===== config.mk =====
export PLATFORM = ihp-sg13g2
export DESIGN_NAME = guard_motion
export DESIGN_NICKNAME = d
export VERILOG_FILES = /design/src/rtl/guard_pkg.sv /design/src/rtl/guard_anim_ctr.sv /design/src/rtl/guard_motion.sv
export SDC_FILE = /design/constraint.sdc
export NUM_CORES = 1
export LEC_CHECK = 0
export ABC_AREA = 1
export BUFFER_PORTS_ARGS = -buffer_cell sg13g2_buf_4
export CAP_MARGIN = 20
export CORE_MARGIN = 25
export CORE_UTILIZATION = 30
export CTS_CLUSTER_SIZE = 8
export DETAILED_ROUTE_END_ITERATION = 8
export PLACE_DENSITY = 0.49
export SLEW_MARGIN = 5
export SYNTH_ARGS = -nofsm -noshare
export SYNTH_HDL_FRONTEND = slang
export SYNTH_HIERARCHICAL = 1
export SYNTH_SLANG_ARGS = --single-unit

===== constraint.sdc =====
create_clock -name Clk -period 2.4 [get_ports Clk]
set_input_delay 0.36 -clock Clk [delete_from_list [all_inputs] [get_ports Clk]]
set_output_delay 0.36 -clock Clk [all_outputs]
set_load 0.005 [all_outputs]

===== src/rtl/guard_pkg.sv =====
// Shared guard types and screen geometry, used by the patrol controller and the motion block.
package guard_pkg;

  typedef enum logic [2:0] {
    LEFT  = 3'b000,
    RIGHT = 3'b001,
    DOWN  = 3'b010,
    UP    = 3'b011,
    NONE  = 3'b100
  } dir_t;

  typedef enum logic [1:0] {
    IDLE    = 2'd0,
    WALK    = 2'd1,
    BLOCKED = 2'd2
  } motion_state_t;

  localparam int SCREEN_W = 640;
  localparam int SCREEN_H = 480;
  localparam int SPRITE_W = 17;
  localparam int SPRITE_H = 17;
  localparam int POS_W    = 10;

  // Codes 100..111 all mean "stand still".
  function automatic logic dir_valid(input logic [2:0] d);
    return ~d[2];
  endfunction

endpackage


===== src/rtl/guard_anim_ctr.sv =====
// Walk-cycle animation counter: a tick divider feeding a wrapping 2-bit frame index.
module guard_anim_ctr #(
  parameter int ANIM_DIV = 8
) (
  input  logic       clk_i,
  input  logic       rst_i,
  input  logic       clear_i,
  input  logic       advance_i,
  output logic [1:0] anim_frame_o
);

  localparam int            DW       = (ANIM_DIV > 1) ? $clog2(ANIM_DIV) : 1;
  localparam logic [DW-1:0] DIV_LAST = DW'(ANIM_DIV - 1);

  logic [DW-1:0] div_q, div_d;
  logic [1:0]    frame_q, frame_d;

  always_comb begin
    div_d   = div_q;
    frame_d = frame_q;
    if (clear_i) begin
      div_d   = '0;
      frame_d = 2'd0;
    end else if (advance_i) begin
      if (div_q == DIV_LAST) begin
        div_d   = '0;
        frame_d = frame_q + 2'd1;
      end else begin
        div_d = div_q + DW'(1);
      end
    end
  end

  always_ff @(posedge clk_i or posedge rst_i) begin
    if (rst_i) begin
      div_q   <= '0;
      frame_q <= 2'd0;
    end else begin
      div_q   <= div_d;
      frame_q <= frame_d;
    end
  end

  assign anim_frame_o = frame_q;

endmodule


===== src/rtl/guard_motion.sv =====
// Guard motion: turns the per-frame direction code into a clamped screen position,
// facing and walk state, and drives the walk animation counter.
module guard_motion
  import guard_pkg::*;
#(
  parameter int X_MIN    = 0,
  parameter int X_MAX    = SCREEN_W - SPRITE_W,
  parameter int Y_MIN    = 0,
  parameter int Y_MAX    = SCREEN_H - SPRITE_H,
  parameter int X_INIT   = 320,
  parameter int Y_INIT   = 240,
  parameter int STEP     = 1,
  parameter int ANIM_DIV = 8
) (
  input  logic             Clk,
  input  logic             Reset,
  input  logic             frame_tick,
  input  logic [2:0]       direction_guard,
  output logic [POS_W-1:0] guard_x,
  output logic [POS_W-1:0] guard_y,
  output logic [1:0]       guard_facing,
  output logic [1:0]       anim_frame,
  output logic             moving,
  output logic             blocked
);

  // One extra bit so the bound compares never wrap.
  localparam logic [POS_W:0] STEP_E = (POS_W+1)'(STEP);
  localparam logic [POS_W:0] XLO_E  = (POS_W+1)'(X_MIN);
  localparam logic [POS_W:0] XHI_E  = (POS_W+1)'(X_MAX);
  localparam logic [POS_W:0] YLO_E  = (POS_W+1)'(Y_MIN);
  localparam logic [POS_W:0] YHI_E  = (POS_W+1)'(Y_MAX);

  logic [POS_W-1:0] x_q, x_d, y_q, y_d;
  logic [POS_W:0]   x_e, y_e;
  logic [1:0]       facing_q;
  motion_state_t    state_q, state_d;
  logic             d_ok;

  assign d_ok = dir_valid(direction_guard);
  assign x_e  = {1'b0, x_q};
  assign y_e  = {1'b0, y_q};

  always_comb begin
    x_d = x_q;
    y_d = y_q;
    case (direction_guard)
      LEFT:  x_d = (x_e < XLO_E + STEP_E) ? POS_W'(X_MIN) : POS_W'(x_e - STEP_E);
      RIGHT: x_d = (x_e > XHI_E - STEP_E) ? POS_W'(X_MAX) : POS_W'(x_e + STEP_E);
      UP:    y_d = (y_e < YLO_E + STEP_E) ? POS_W'(Y_MIN) : POS_W'(y_e - STEP_E);
      DOWN:  y_d = (y_e > YHI_E - STEP_E) ? POS_W'(Y_MAX) : POS_W'(y_e + STEP_E);
      default: ;
    endcase
    if (!d_ok)
      state_d = IDLE;
    else if (x_d != x_q || y_d != y_q)
      state_d = WALK;
    else
      state_d = BLOCKED;
  end

  always_ff @(posedge Clk or posedge Reset) begin
    if (Reset) begin
      state_q  <= IDLE;
      x_q      <= POS_W'(X_INIT);
      y_q      <= POS_W'(Y_INIT);
      facing_q <= 2'b01;
    end else if (frame_tick) begin
      state_q <= state_d;
      if (d_ok) begin
        facing_q <= direction_guard[1:0];
        x_q      <= x_d;
        y_q      <= y_d;
      end
    end
  end

  // Divider runs only on ticks that land in WALK; any other tick resets the cycle.
  guard_anim_ctr #(.ANIM_DIV(ANIM_DIV)) u_anim (
    .clk_i        (Clk),
    .rst_i        (Reset),
    .clear_i      (frame_tick && (state_d != WALK)),
    .advance_i    (frame_tick && (state_d == WALK)),
    .anim_frame_o (anim_frame)
  );

  assign guard_x      = x_q;
  assign guard_y      = y_q;
  assign guard_facing = facing_q;
  assign moving       = (state_q == WALK);
  assign blocked      = (state_q == BLOCKED);

endmodule

==> reports/qor.txt, run 1 <==
# clock sinks: 29
reg2reg path depth: 21
CP Class: flip-flop to flip-flop
first-pass GRT wire length: 17,120 um
skew final: 0.008286 ns
Cell Area, Synth: 4502 um^2
die footprint: 29,750 um^2
Layout fillers: 1,026
list of most frequent post-synthesis cells: nand2_1 (112), nor2_1 (48), inv_1 (36)
Via density: 5.791
n_diodes: 0
number of synthesis warnings: 4
DRC violations left: 0
Least-Margin Pin Slew: 0.2427 ns
antenna violations before repair: 0
site row count: 32
initial drt markers: 126
H-tree lvl count: 3
Pins Over Slew Limit: 0
cts hold-fix bufs: 0
top area cells in the synthesized netlist: dfrbpq_1 (32%), nand2_1 (18%), nor2_1 (7.7%)
Max Root-Sink Buffers: 2
Remaining Overflow, GRT: 0
maxcap violations: 0
CTS Buf Count: 9
P&R area growth vs syn: 18.90%
PortBufs: 31
Post-Syn Instances: 395
Syn Nets: 401
fmax: 473.3 MHz
setup violators final: 0
post-synthesis sequential area ratio: 0.3156
crit path time final: 2.113 ns
Critical Path Max Stage Delay: 0.23 ns
placed inst area: 5133 um^2
CP arrival: 2.23 ns
max-fanout violation count: 0
post-synth top area share: 0.3156
crit path from: guard_y[0]
largest net degree at the start of global routing: 9
count leader, synth: nand2_1
Hold Crit Class: primary input to flip-flop
Design Area, Final: 5352 um^2
# nets final: 474
dpl hpwl: 8468 um
Clock Latency Late Sink: 0.23 ns
vias: 2,716
IO Pins: 32
worst rel slew slack: 0.9032
Crit Reg-Reg Startpoint: guard_y[0]
final hold vios: 0
Hold Crit Depth: 2
CP Cell Sequence: nor2_2, nand4_1, buf_2, nor3_2, nand4_1, buf_1, nand3_1, nand2_1, nand2_1, o21ai_1, nor2_1, nand2_1, nor2_2, nand2_2, nor2_2, buf_2, inv_1, nand2_1, nand2_1, nand2_1, nand2_2
CTS tree: done
Initial Util: 0.3052
core area: 14,750 um^2
Die Wd: 172.5 um
Peak VDD IR: 4674 uV
ys flop type: dfrbpq_1
crit-path most repeated cell: nand2_1
Lkg Pwr: 0.6024 uW
#FFs+latches synth: 29
post-route ant nets: 0
All-Layer GR Usage: 0.05095
fraction of layout cells with a size suffix above 1: 0.1834
setup_tns: 0 ns
cell taking the most area after synthesis: dfrbpq_1
vias in the first global route: 2,797
CP max FO: 6
number of distinct library cells after synthesis: 26
Tapcell Cnt: 0
Worst setup SP type: flip-flop
required time of the critical path: 2.52 ns
DRT Wirelength: 10,560 um
crit end category: flip-flop
WL per Instance: 22.52 um
root buf cell: buf_4
unrepaired setup endpoints after global routing: no
Die Y: 172.5 um
Mapped Avg Cell Area: 11.40 um^2
GPL Wtd Cong: 0.4711
PwrDens: 398.2 nW/um^2
worst hold start: frame_tick
status: finished, final reports clean
Critical Path Slowest Stage Cell: dfrbpq_1
DRT Pass-1 Iters: 4
Worst-path clk slew: 0.04 ns
period utilisation layout: 0.8803
where the power goes:
part | total [uW] | switching [uW] | internal, uW
sequential | 925 | 108 | 817
combinational | 928 | 515 | 413
clock | 279 | 137 | 141
sequential cells by signal, indices dropped and copies added, names as in the netlist:
name,flops
state_q,2
guard_y,10
guard_x,10
u_anim/anim_frame_o,2
guard_facing,2
u_anim/div_q,3
per-layer routing:
layer / vias to the layer above / track usage / routed length [um]
Metal5: - / 0 / 11
Metal4: 2 / 0 / 220
Metal3: 58 / 0.08103 / 4567
Metal2: 1220 / 0.1280 / 5761
Metal1: 1436 / - / -
final timing paths:
check,end,slack [ns]
setup / recovery,u_anim/anim_frame_o[1],0.29
hold / removal,state_q[1],0.29
setup reg to reg,u_anim/anim_frame_o[1],0.29
hold reg to reg,state_q[0],0.31
max in group asynchronous,guard_y[8],1.67
min in group asynchronous,guard_y[0],0.41
what timing repair did:
item                       in CTS  in global routing
setup buffers                   0                  5
setup endpoints to repair       0                  5
gates resized for setup         0                  8
logic make-up (layout without fill, tap and decap cells):
family	count (synthesis)	in the layout	share of synthesized area
AO/OA/AOI/OAI	55	55	0.1157
flip-flops	29	29	0.3156
AND/OR/NAND/NOR	248	248	0.4531
buffers and inverters	48	122	0.06731
XOR/XNOR	15	15	0.04837
per-stage QoR:
| step | power (uW) | std cells | utilization | setup WS [ns] | hold WS, ns |
|---|---|---|---|---|---|
| floorplan | 1508 | 395 | - | 0.3969 | 0.2881 |
| global placement | 1865 | 452 | 0.3481 | 0.1376 | 0.3037 |
| detailed placement | 1851 | 452 | 0.3481 | 0.1216 | 0.3002 |
| CTS | 2139 | 464 | 0.3580 | 0.1584 | 0.2747 |
| global route | 2316 | 469 | 0.3629 | 0.01885 | 0.2586 |
| finish | 2131 | 469 | 0.3629 | 0.2872 | 0.2863 |
layout by cell type, fill, tap and decap left out, types with 4 or more instances in the layout:
master | Yosys | layout
nand2_2 | 10 | 13
a21oi_1 | 32 | 31
nor3_1 | 6 | 5
xnor2_1 | 15 | 15
nor2_1 | 48 | 46
nand4_1 | 5 | 5
nand3_1 | 35 | 35
buf_1 | 4 | 34
nand2b_1 | 5 | 5
dfrbpq_1 | 29 | 28
nor3_2 | 3 | 4
o21ai_1 | 16 | 16
nor2b_1 | 7 | 7
inv_1 | 36 | 39
inv_2 | 5 | 5
nand2_1 | 112 | 109
buf_4 | 1 | 40
nor2_2 | 14 | 16
layout make-up:
class,instances,area (um^2),share of cell area
Clock buffer,9,130.6,0.02441
Clock inverter,3,16.33,0.003051
Inverter,42,250.4,0.04678
Multi-Input combinational cell,318,2809,0.5247
Sequential cell,29,1422,0.2658
Timing Repair Buffer,68,723.9,0.1353
critical path, delay by kind of cell, from the launching register on:
kind / cells / cell delay (ns)
and+or+nand+nor: 16 / 1.31
buffers and inverters: 4 / 0.42
DFF: 1 / 0.23
AOI/OAI and AO/OA: 1 / 0.05
Power figures use the tool's default switching activity.
==> run 2: changes to the inputs <==
==> constraint.sdc (replaced) <==
create_clock -name Clk -period 2.6 [get_ports Clk]
set_input_delay 0.39 -clock Clk [delete_from_list [all_inputs] [get_ports Clk]]
set_output_delay 0.39 -clock Clk [all_outputs]
set_load 0.005 [all_outputs]
==> reports/qor.txt, run 2 (same netlist as run 1, synthesis figures left out) <==
status: finished, final reports clean
required time of the critical path: 2.72 ns (+0.20 ns)
total power draw: 1932 uW (-9.4%)
worst hold start: state_q[0]
first-pass GRT wire length: 16,290 um (-4.9%)
Die Wd: 172.5 um (unchanged)
Pins Over Slew Limit: 0 (unchanged)
Via density: 5.850 (+1.0%)
crit end category: flip-flop
All-Layer GR Usage: 0.04943 (-0.001515)
Tapcell Cnt: 0 (unchanged)
Remaining Overflow, GRT: 0 (unchanged)
Least-Margin Pin Slew: 0.2968 ns (+0.05407 ns)
most frequent cells in the layout: nand2_1 (111), nor2_1 (48), buf_4 (40)
CP max FO: 8 (+2)
GR Layer Usage Metal3: 0.07900 (-0.002026)
site row count: 32 (unchanged)
setup_tns: 0 ns (unchanged)
crit path time final: 2.324 ns
GRT busiest layer: Metal2
CP Class: primary input to flip-flop
DRC violations left: 0 (unchanged)
Hold Crit Class: flip-flop to flip-flop
Die Y: 172.5 um (unchanged)
fmax: 430.3 MHz
Hold Crit Depth: 2 (unchanged)
CP Cell Sequence: buf_4, nor2_2, inv_1, nor2_1, nor2b_2, nand2_1, nand3_1, nand2_1, nor2_1, nand3_1, nor2_2, nand2_2, nor2_1, nor2_2, nor2_2, inv_2, nor2_2, nand2_2, nand2_2
n_diodes: 0 (unchanged)
die footprint: 29,750 um^2 (unchanged)
DRT Wirelength: 10,320 um (-2.3%)
IO Pins: 32 (unchanged)
Critical Path Slowest Stage Cell: inv_1
antenna violations before repair: 0 (unchanged)
initial drt markers: 172 (+37%)
fraction of layout cells with a size suffix above 1: 0.1681 (-0.01523)
reg2reg path depth: 22 (+4.8%)
grt Metal4 use: 0 (unchanged)
CTS Buf Count: 9 (unchanged)
Worst setup SP type: primary input
maxcap violations: 0 (unchanged)
final hold vios: 0 (unchanged)
skew final: 0.008332 ns (+0.00004581 ns)
Clock Latency Late Sink: 0.23 ns (about the same)
max-fanout violation count: 0 (unchanged)
PwrDens: 371.9 nW/um^2 (-6.6%)
largest net degree at the start of global routing: 9 (unchanged)
Max Root-Sink Buffers: 2 (unchanged)
fin util: 0.3522 (-0.01070)
H-tree lvl count: 3 (unchanged)
dpl hpwl: 8293 um (-2.1%)
root buf cell: buf_4
CP arrival: 2.44 ns (+0.21 ns)
unrepaired setup endpoints after global routing: no
Peak VDD IR: 8671 uV (+86%)
most common cell after layout, fill and taps aside: nand2_1
# nets final: 457 (-3.6%)
WL per Instance: 22.83 um (+1.4%)
flop2flop setup slack: 0.31 ns (+0.02 ns)
Worst-path clk slew: 0.04 ns (about the same)
GPL Wtd Cong: 0.4730 (+0.40%)
P&R area growth vs syn: 15.40%
PortBufs: 31 (unchanged)
period utilisation layout: 0.8939
worst rel slew slack: 0.8816 (-0.02156)
core area: 14,750 um^2 (unchanged)
post-CTS setup buffers: 0 (unchanged)
setup violators final: 0 (unchanged)
Initial Util: 0.3052 (unchanged)
post-route ant nets: 0 (unchanged)
Lkg Pwr: 0.6129 uW (+1.7%)
CTS tree: done
vias: 2,644 (-2.7%)
Crit Reg-Reg Startpoint: guard_x[0]
GR Layer Usage Metal2: 0.1237 (-0.004302)
vias in the first global route: 2,617 (-6.4%)
Worst R2R End: u_anim/anim_frame_o[1]
# clock sinks: 29 (unchanged)
crit-path most repeated cell: nor2_2
WHS Endpoint: state_q[0]
DRT Pass-1 Iters: 4 (unchanged)
Critical Path Max Stage Delay: 0.24 ns (about the same)
==> run 2: worst max-delay path, delay by kind of cell <==
family | cells | cell delay, ns
AND/OR/NAND/NOR | 16 | 1.70
buffers and inverters | 3 | 0.35
==> run 2: power breakdown <==
| group | total (uW) | switching (uW) | internal, uW |
|---|---|---|---|
| logic | 813 | 450 | 363 |
| clock network | 256 | 125 | 130 |
| registers | 863 | 110 | 753 |
| total | 1930 | 685 | 1250 |
==> run 2: through the flow <==
| step | cell area, um^2 | setup slack (ns) | hold WS (ns) | std cells |
|---|---|---|---|---|
| 6_report | 5195 | 0.2759 | 0.3131 | 452 |
| 5_1_grt | 5195 | 0.001175 | 0.3085 | 452 |
| 4_1_cts | 5191 | 0.2812 | 0.3169 | 452 |
| 3_5_place_dp | 5044 | 0.04820 | 0.3046 | 440 |
| 3_3_place_gp | 5044 | 0.04306 | 0.3054 | 440 |
| 2_1_floorplan | 4502 | 0.5845 | 0.2881 | 395 |
==> run 2: cell type report <==
type,instances,area [um^2]
Clock buffer,9,130.6
Clock inverter,3,16.33
Fill cell,1015,9553
Inverter,42,250.4
Multi-Input combinational cell,318,2781
Sequential cell,29,1421
Timing Repair Buffer,51,595.1
==> run 2: worst max path at each step <==
stage | slack [ns] | from | end
2_1_floorplan | 0.58 | direction_guard[1] | u_anim/anim_frame_o[1]
5_1_grt | 0.001 | guard_y[0] | u_anim/anim_frame_o[1]
3_3_place_gp | 0.04 | direction_guard[2] | u_anim/anim_frame_o[1]
4_1_cts | 0.28 | direction_guard[2] | u_anim/anim_frame_o[1]
3_5_place_dp | 0.05 | direction_guard[2] | u_anim/anim_frame_o[1]
6_report | 0.28 | direction_guard[2] | u_anim/anim_frame_o[1]
==> run 2: layer usage <==
| metal | share of wire | wire length, um |
|---|---|---|
| Metal5 | 0.0011 | 11 |
| Metal4 | 0.024 | 251 |
| Metal3 | 0.45 | 4628 |
| Metal2 | 0.53 | 5429 |
==> run 2: what timing repair did <==
action / CTS / global route
gates resized for setup: 0 / 1
endpoints found under the setup margin: 0 / 1
hold buffers: 0 / 0
==> run 3: changes to the inputs <==
--- a/config.mk
+++ b/config.mk
@@ -9,10 +9,10 @@
 export BUFFER_PORTS_ARGS = -buffer_cell sg13g2_buf_4
 export CAP_MARGIN = 20
 export CORE_MARGIN = 25
-export CORE_UTILIZATION = 30
+export CORE_UTILIZATION = 60
 export CTS_CLUSTER_SIZE = 8
 export DETAILED_ROUTE_END_ITERATION = 8
-export PLACE_DENSITY = 0.49
+export PLACE_DENSITY = 0.85
 export SLEW_MARGIN = 5
 export SYNTH_ARGS = -nofsm -noshare
 export SYNTH_HDL_FRONTEND = slang
==> reports/qor.txt, run 3 (same netlist as run 1, synthesis figures left out) <==
crit-path most repeated cell: nand2_1
setup_tns: 0 ns (unchanged)
maxcap violations: 0 (unchanged)
post-CTS setup buffers: 0 (unchanged)
CTS Buf Count: 9 (unchanged)
Hold Crit Class: flip-flop to flip-flop
Die Wd: 136.6 um (-21%)
worst rel slew slack: 0.8643 (-0.01732)
Critical Path Max Stage Delay: 0.28 ns (+0.04 ns)
n_diodes: 0 (unchanged)
PwrDens: 371.7 nW/um^2 (about the same)
required time of the critical path: 2.70 ns (-0.02 ns)
CP Buf/Inv Count: 1 (-2)
# clock sinks: 29 (unchanged)
Hold Crit Depth: 1 (-1)
worst hold start: guard_facing[1]
total power draw: 1919 uW (-0.68%)
fin util: 0.7224 (+0.3702)
setup violators final: 0 (unchanged)
PortBufs: 31 (unchanged)
fraction of layout cells with a size suffix above 1: 0.1723 (+0.004118)
first-pass GRT wire length: 15,410 um (-5.4%)
DRT Pass-1 Iters: 4 (unchanged)
skew final: 0.006913 ns (-0.001419 ns)
CP arrival: 2.42 ns (-0.02 ns)
CP Class: flip-flop to flip-flop
core area: 7145 um^2 (-52%)
Pins Over Slew Limit: 0 (unchanged)
placed inst area: 5008 um^2 (-0.72%)
DRT Wirelength: 9554 um (-7.4%)
Design Area, Final: 5162 um^2 (-0.63%)
Least-Margin Pin Slew: 0.3402 ns (+0.04343 ns)
Max Root-Sink Buffers: 2 (unchanged)
Clock Latency Late Sink: 0.22 ns (about the same)
Die Y: 136.6 um (-21%)
CTS tree: done
worst hold slack: 0.3204 ns (+0.007313 ns)
# nets final: 452 (-1.1%)
CP Cell Sequence: nand2_1, nor2b_1, nand2_1, nor2_1, nand2_2, nor3_1, nor2_1, nand2_1, nand2_1, nand2_1, nand2_1, nor2_1, nand3_1, nor2_2, nand2_2, nor2_2, nor2_2, nor2_2, inv_2, nor2_2, nand2_2, nand2_2
vias in the first global route: 2,563 (-2.1%)
status: finished, final reports clean
IO Pins: 32 (unchanged)
Tapcell Cnt: 0 (unchanged)
post-route ant nets: 0 (unchanged)
Worst R2R End: u_anim/anim_frame_o[1]
P&R area growth vs syn: 14.67%
site row count: 22 (-31%)
All-Layer GR Usage: 0.07298 (+0.02355)
kind of cell adding the most delay to the critical path: simple AND/OR/NAND/NOR gates
antenna violations before repair: 0 (unchanged)
DRC violations left: 0 (unchanged)
CP max FO: 8 (unchanged)
crit end category: flip-flop
final hold vios: 0 (unchanged)
Peak VDD IR: 5591 uV (-36%)
reg2reg path depth: 22 (unchanged)
max-fanout violation count: 0 (unchanged)
period utilisation layout: 0.8923 (-0.001586)
Via density: 5.951 (+1.7%)
crit path time final: 2.320 ns (-0.004124 ns)
WHS Endpoint: guard_facing[1]
most common cell after layout, fill and taps aside: nand2_1
flop2flop setup slack: 0.28 ns (-0.03 ns)
Worst-path clk slew: 0.04 ns (about the same)
largest net degree at the start of global routing: 9 (unchanged)
Remaining Overflow, GRT: 0 (unchanged)
H-tree lvl count: 3 (unchanged)
most frequent cells in the layout: nand2_1 (111), nor2_1 (47), buf_4 (40)
Worst setup SP type: flip-flop
initial drt markers: 201 (+17%)
unrepaired setup endpoints after global routing: no
dpl hpwl: 7673 um (-7.5%)
GPL Wtd Cong: 0.4658 (-1.5%)
fmax: 431.0 MHz (+0.18%)
vias: 2,660 (+0.61%)
Crit Reg-Reg Startpoint: guard_x[0]
root buf cell: buf_4
Critical Path Slowest Stage Cell: dfrbpq_1
WL per Instance: 21.37 um (-6.4%)
Lkg Pwr: 0.1530 uW (-75%)
Initial Util: 0.6300 (+0.3248)
die footprint: 18,660 um^2 (-37%)
==> run 3: cell count changes in the layout (fill, tap and decap cells not counted) <==
cell	delta
nor2_1	-1
buf_1	-5
nor2_2	+1
==> run 3: final cells by class <==
type | instances | area, um^2
clock buffers | 9 | 130.6
inverters | 42 | 250.4
clock inverters | 3 | 16.33
flip-flops and latches | 29 | 1421
repair buffers | 46 | 558.8
multi-input cells | 318 | 2785
fillers | 367 | 1983
==> run 3: through the flow <==
stage,cells,setup WS (ns)
2_1_floorplan,395,0.5845
3_3_place_gp,435,0.2263
3_5_place_dp,435,0.1184
4_1_cts,447,0.1163
5_1_grt,447,0.001196
6_report,447,0.2800
==> run 3: timing repair <==
action / 4_1_cts / 5_1_grt
setup endpoints to repair: 0 / 5
gates resized for setup: 0 / 2
hold buffers: 0 / 0
==> run 3: worst max path at each step <==
stage	from	to	slack [ns]	depth (start not counted)
after floorplan	direction_guard[1]	u_anim/anim_frame_o[1]	0.58	21
after global routing	guard_y[0]	u_anim/anim_frame_o[1]	0.001	20
after global placement	direction_guard[1]	u_anim/anim_frame_o[1]	0.23	19
after CTS	guard_x[0]	u_anim/anim_frame_o[1]	0.12	22
final	guard_x[0]	u_anim/anim_frame_o[1]	0.28	22
after detailed placement	direction_guard[1]	u_anim/anim_frame_o[1]	0.12	19
==> run 3: metal layers <==
layer,wire length [um],GRT usage
Metal3,3972,0.1075
Metal5,11,0
Metal2,5188,0.1948
Metal4,381,0
==> run 3: where the power goes <==
group | total, uW | switching, uW | internal [uW]
Clock | 239 | 110 | 130
Combinational | 812 | 453 | 359
Sequential | 867 | 113 | 754
Total | 1920 | 676 | 1240
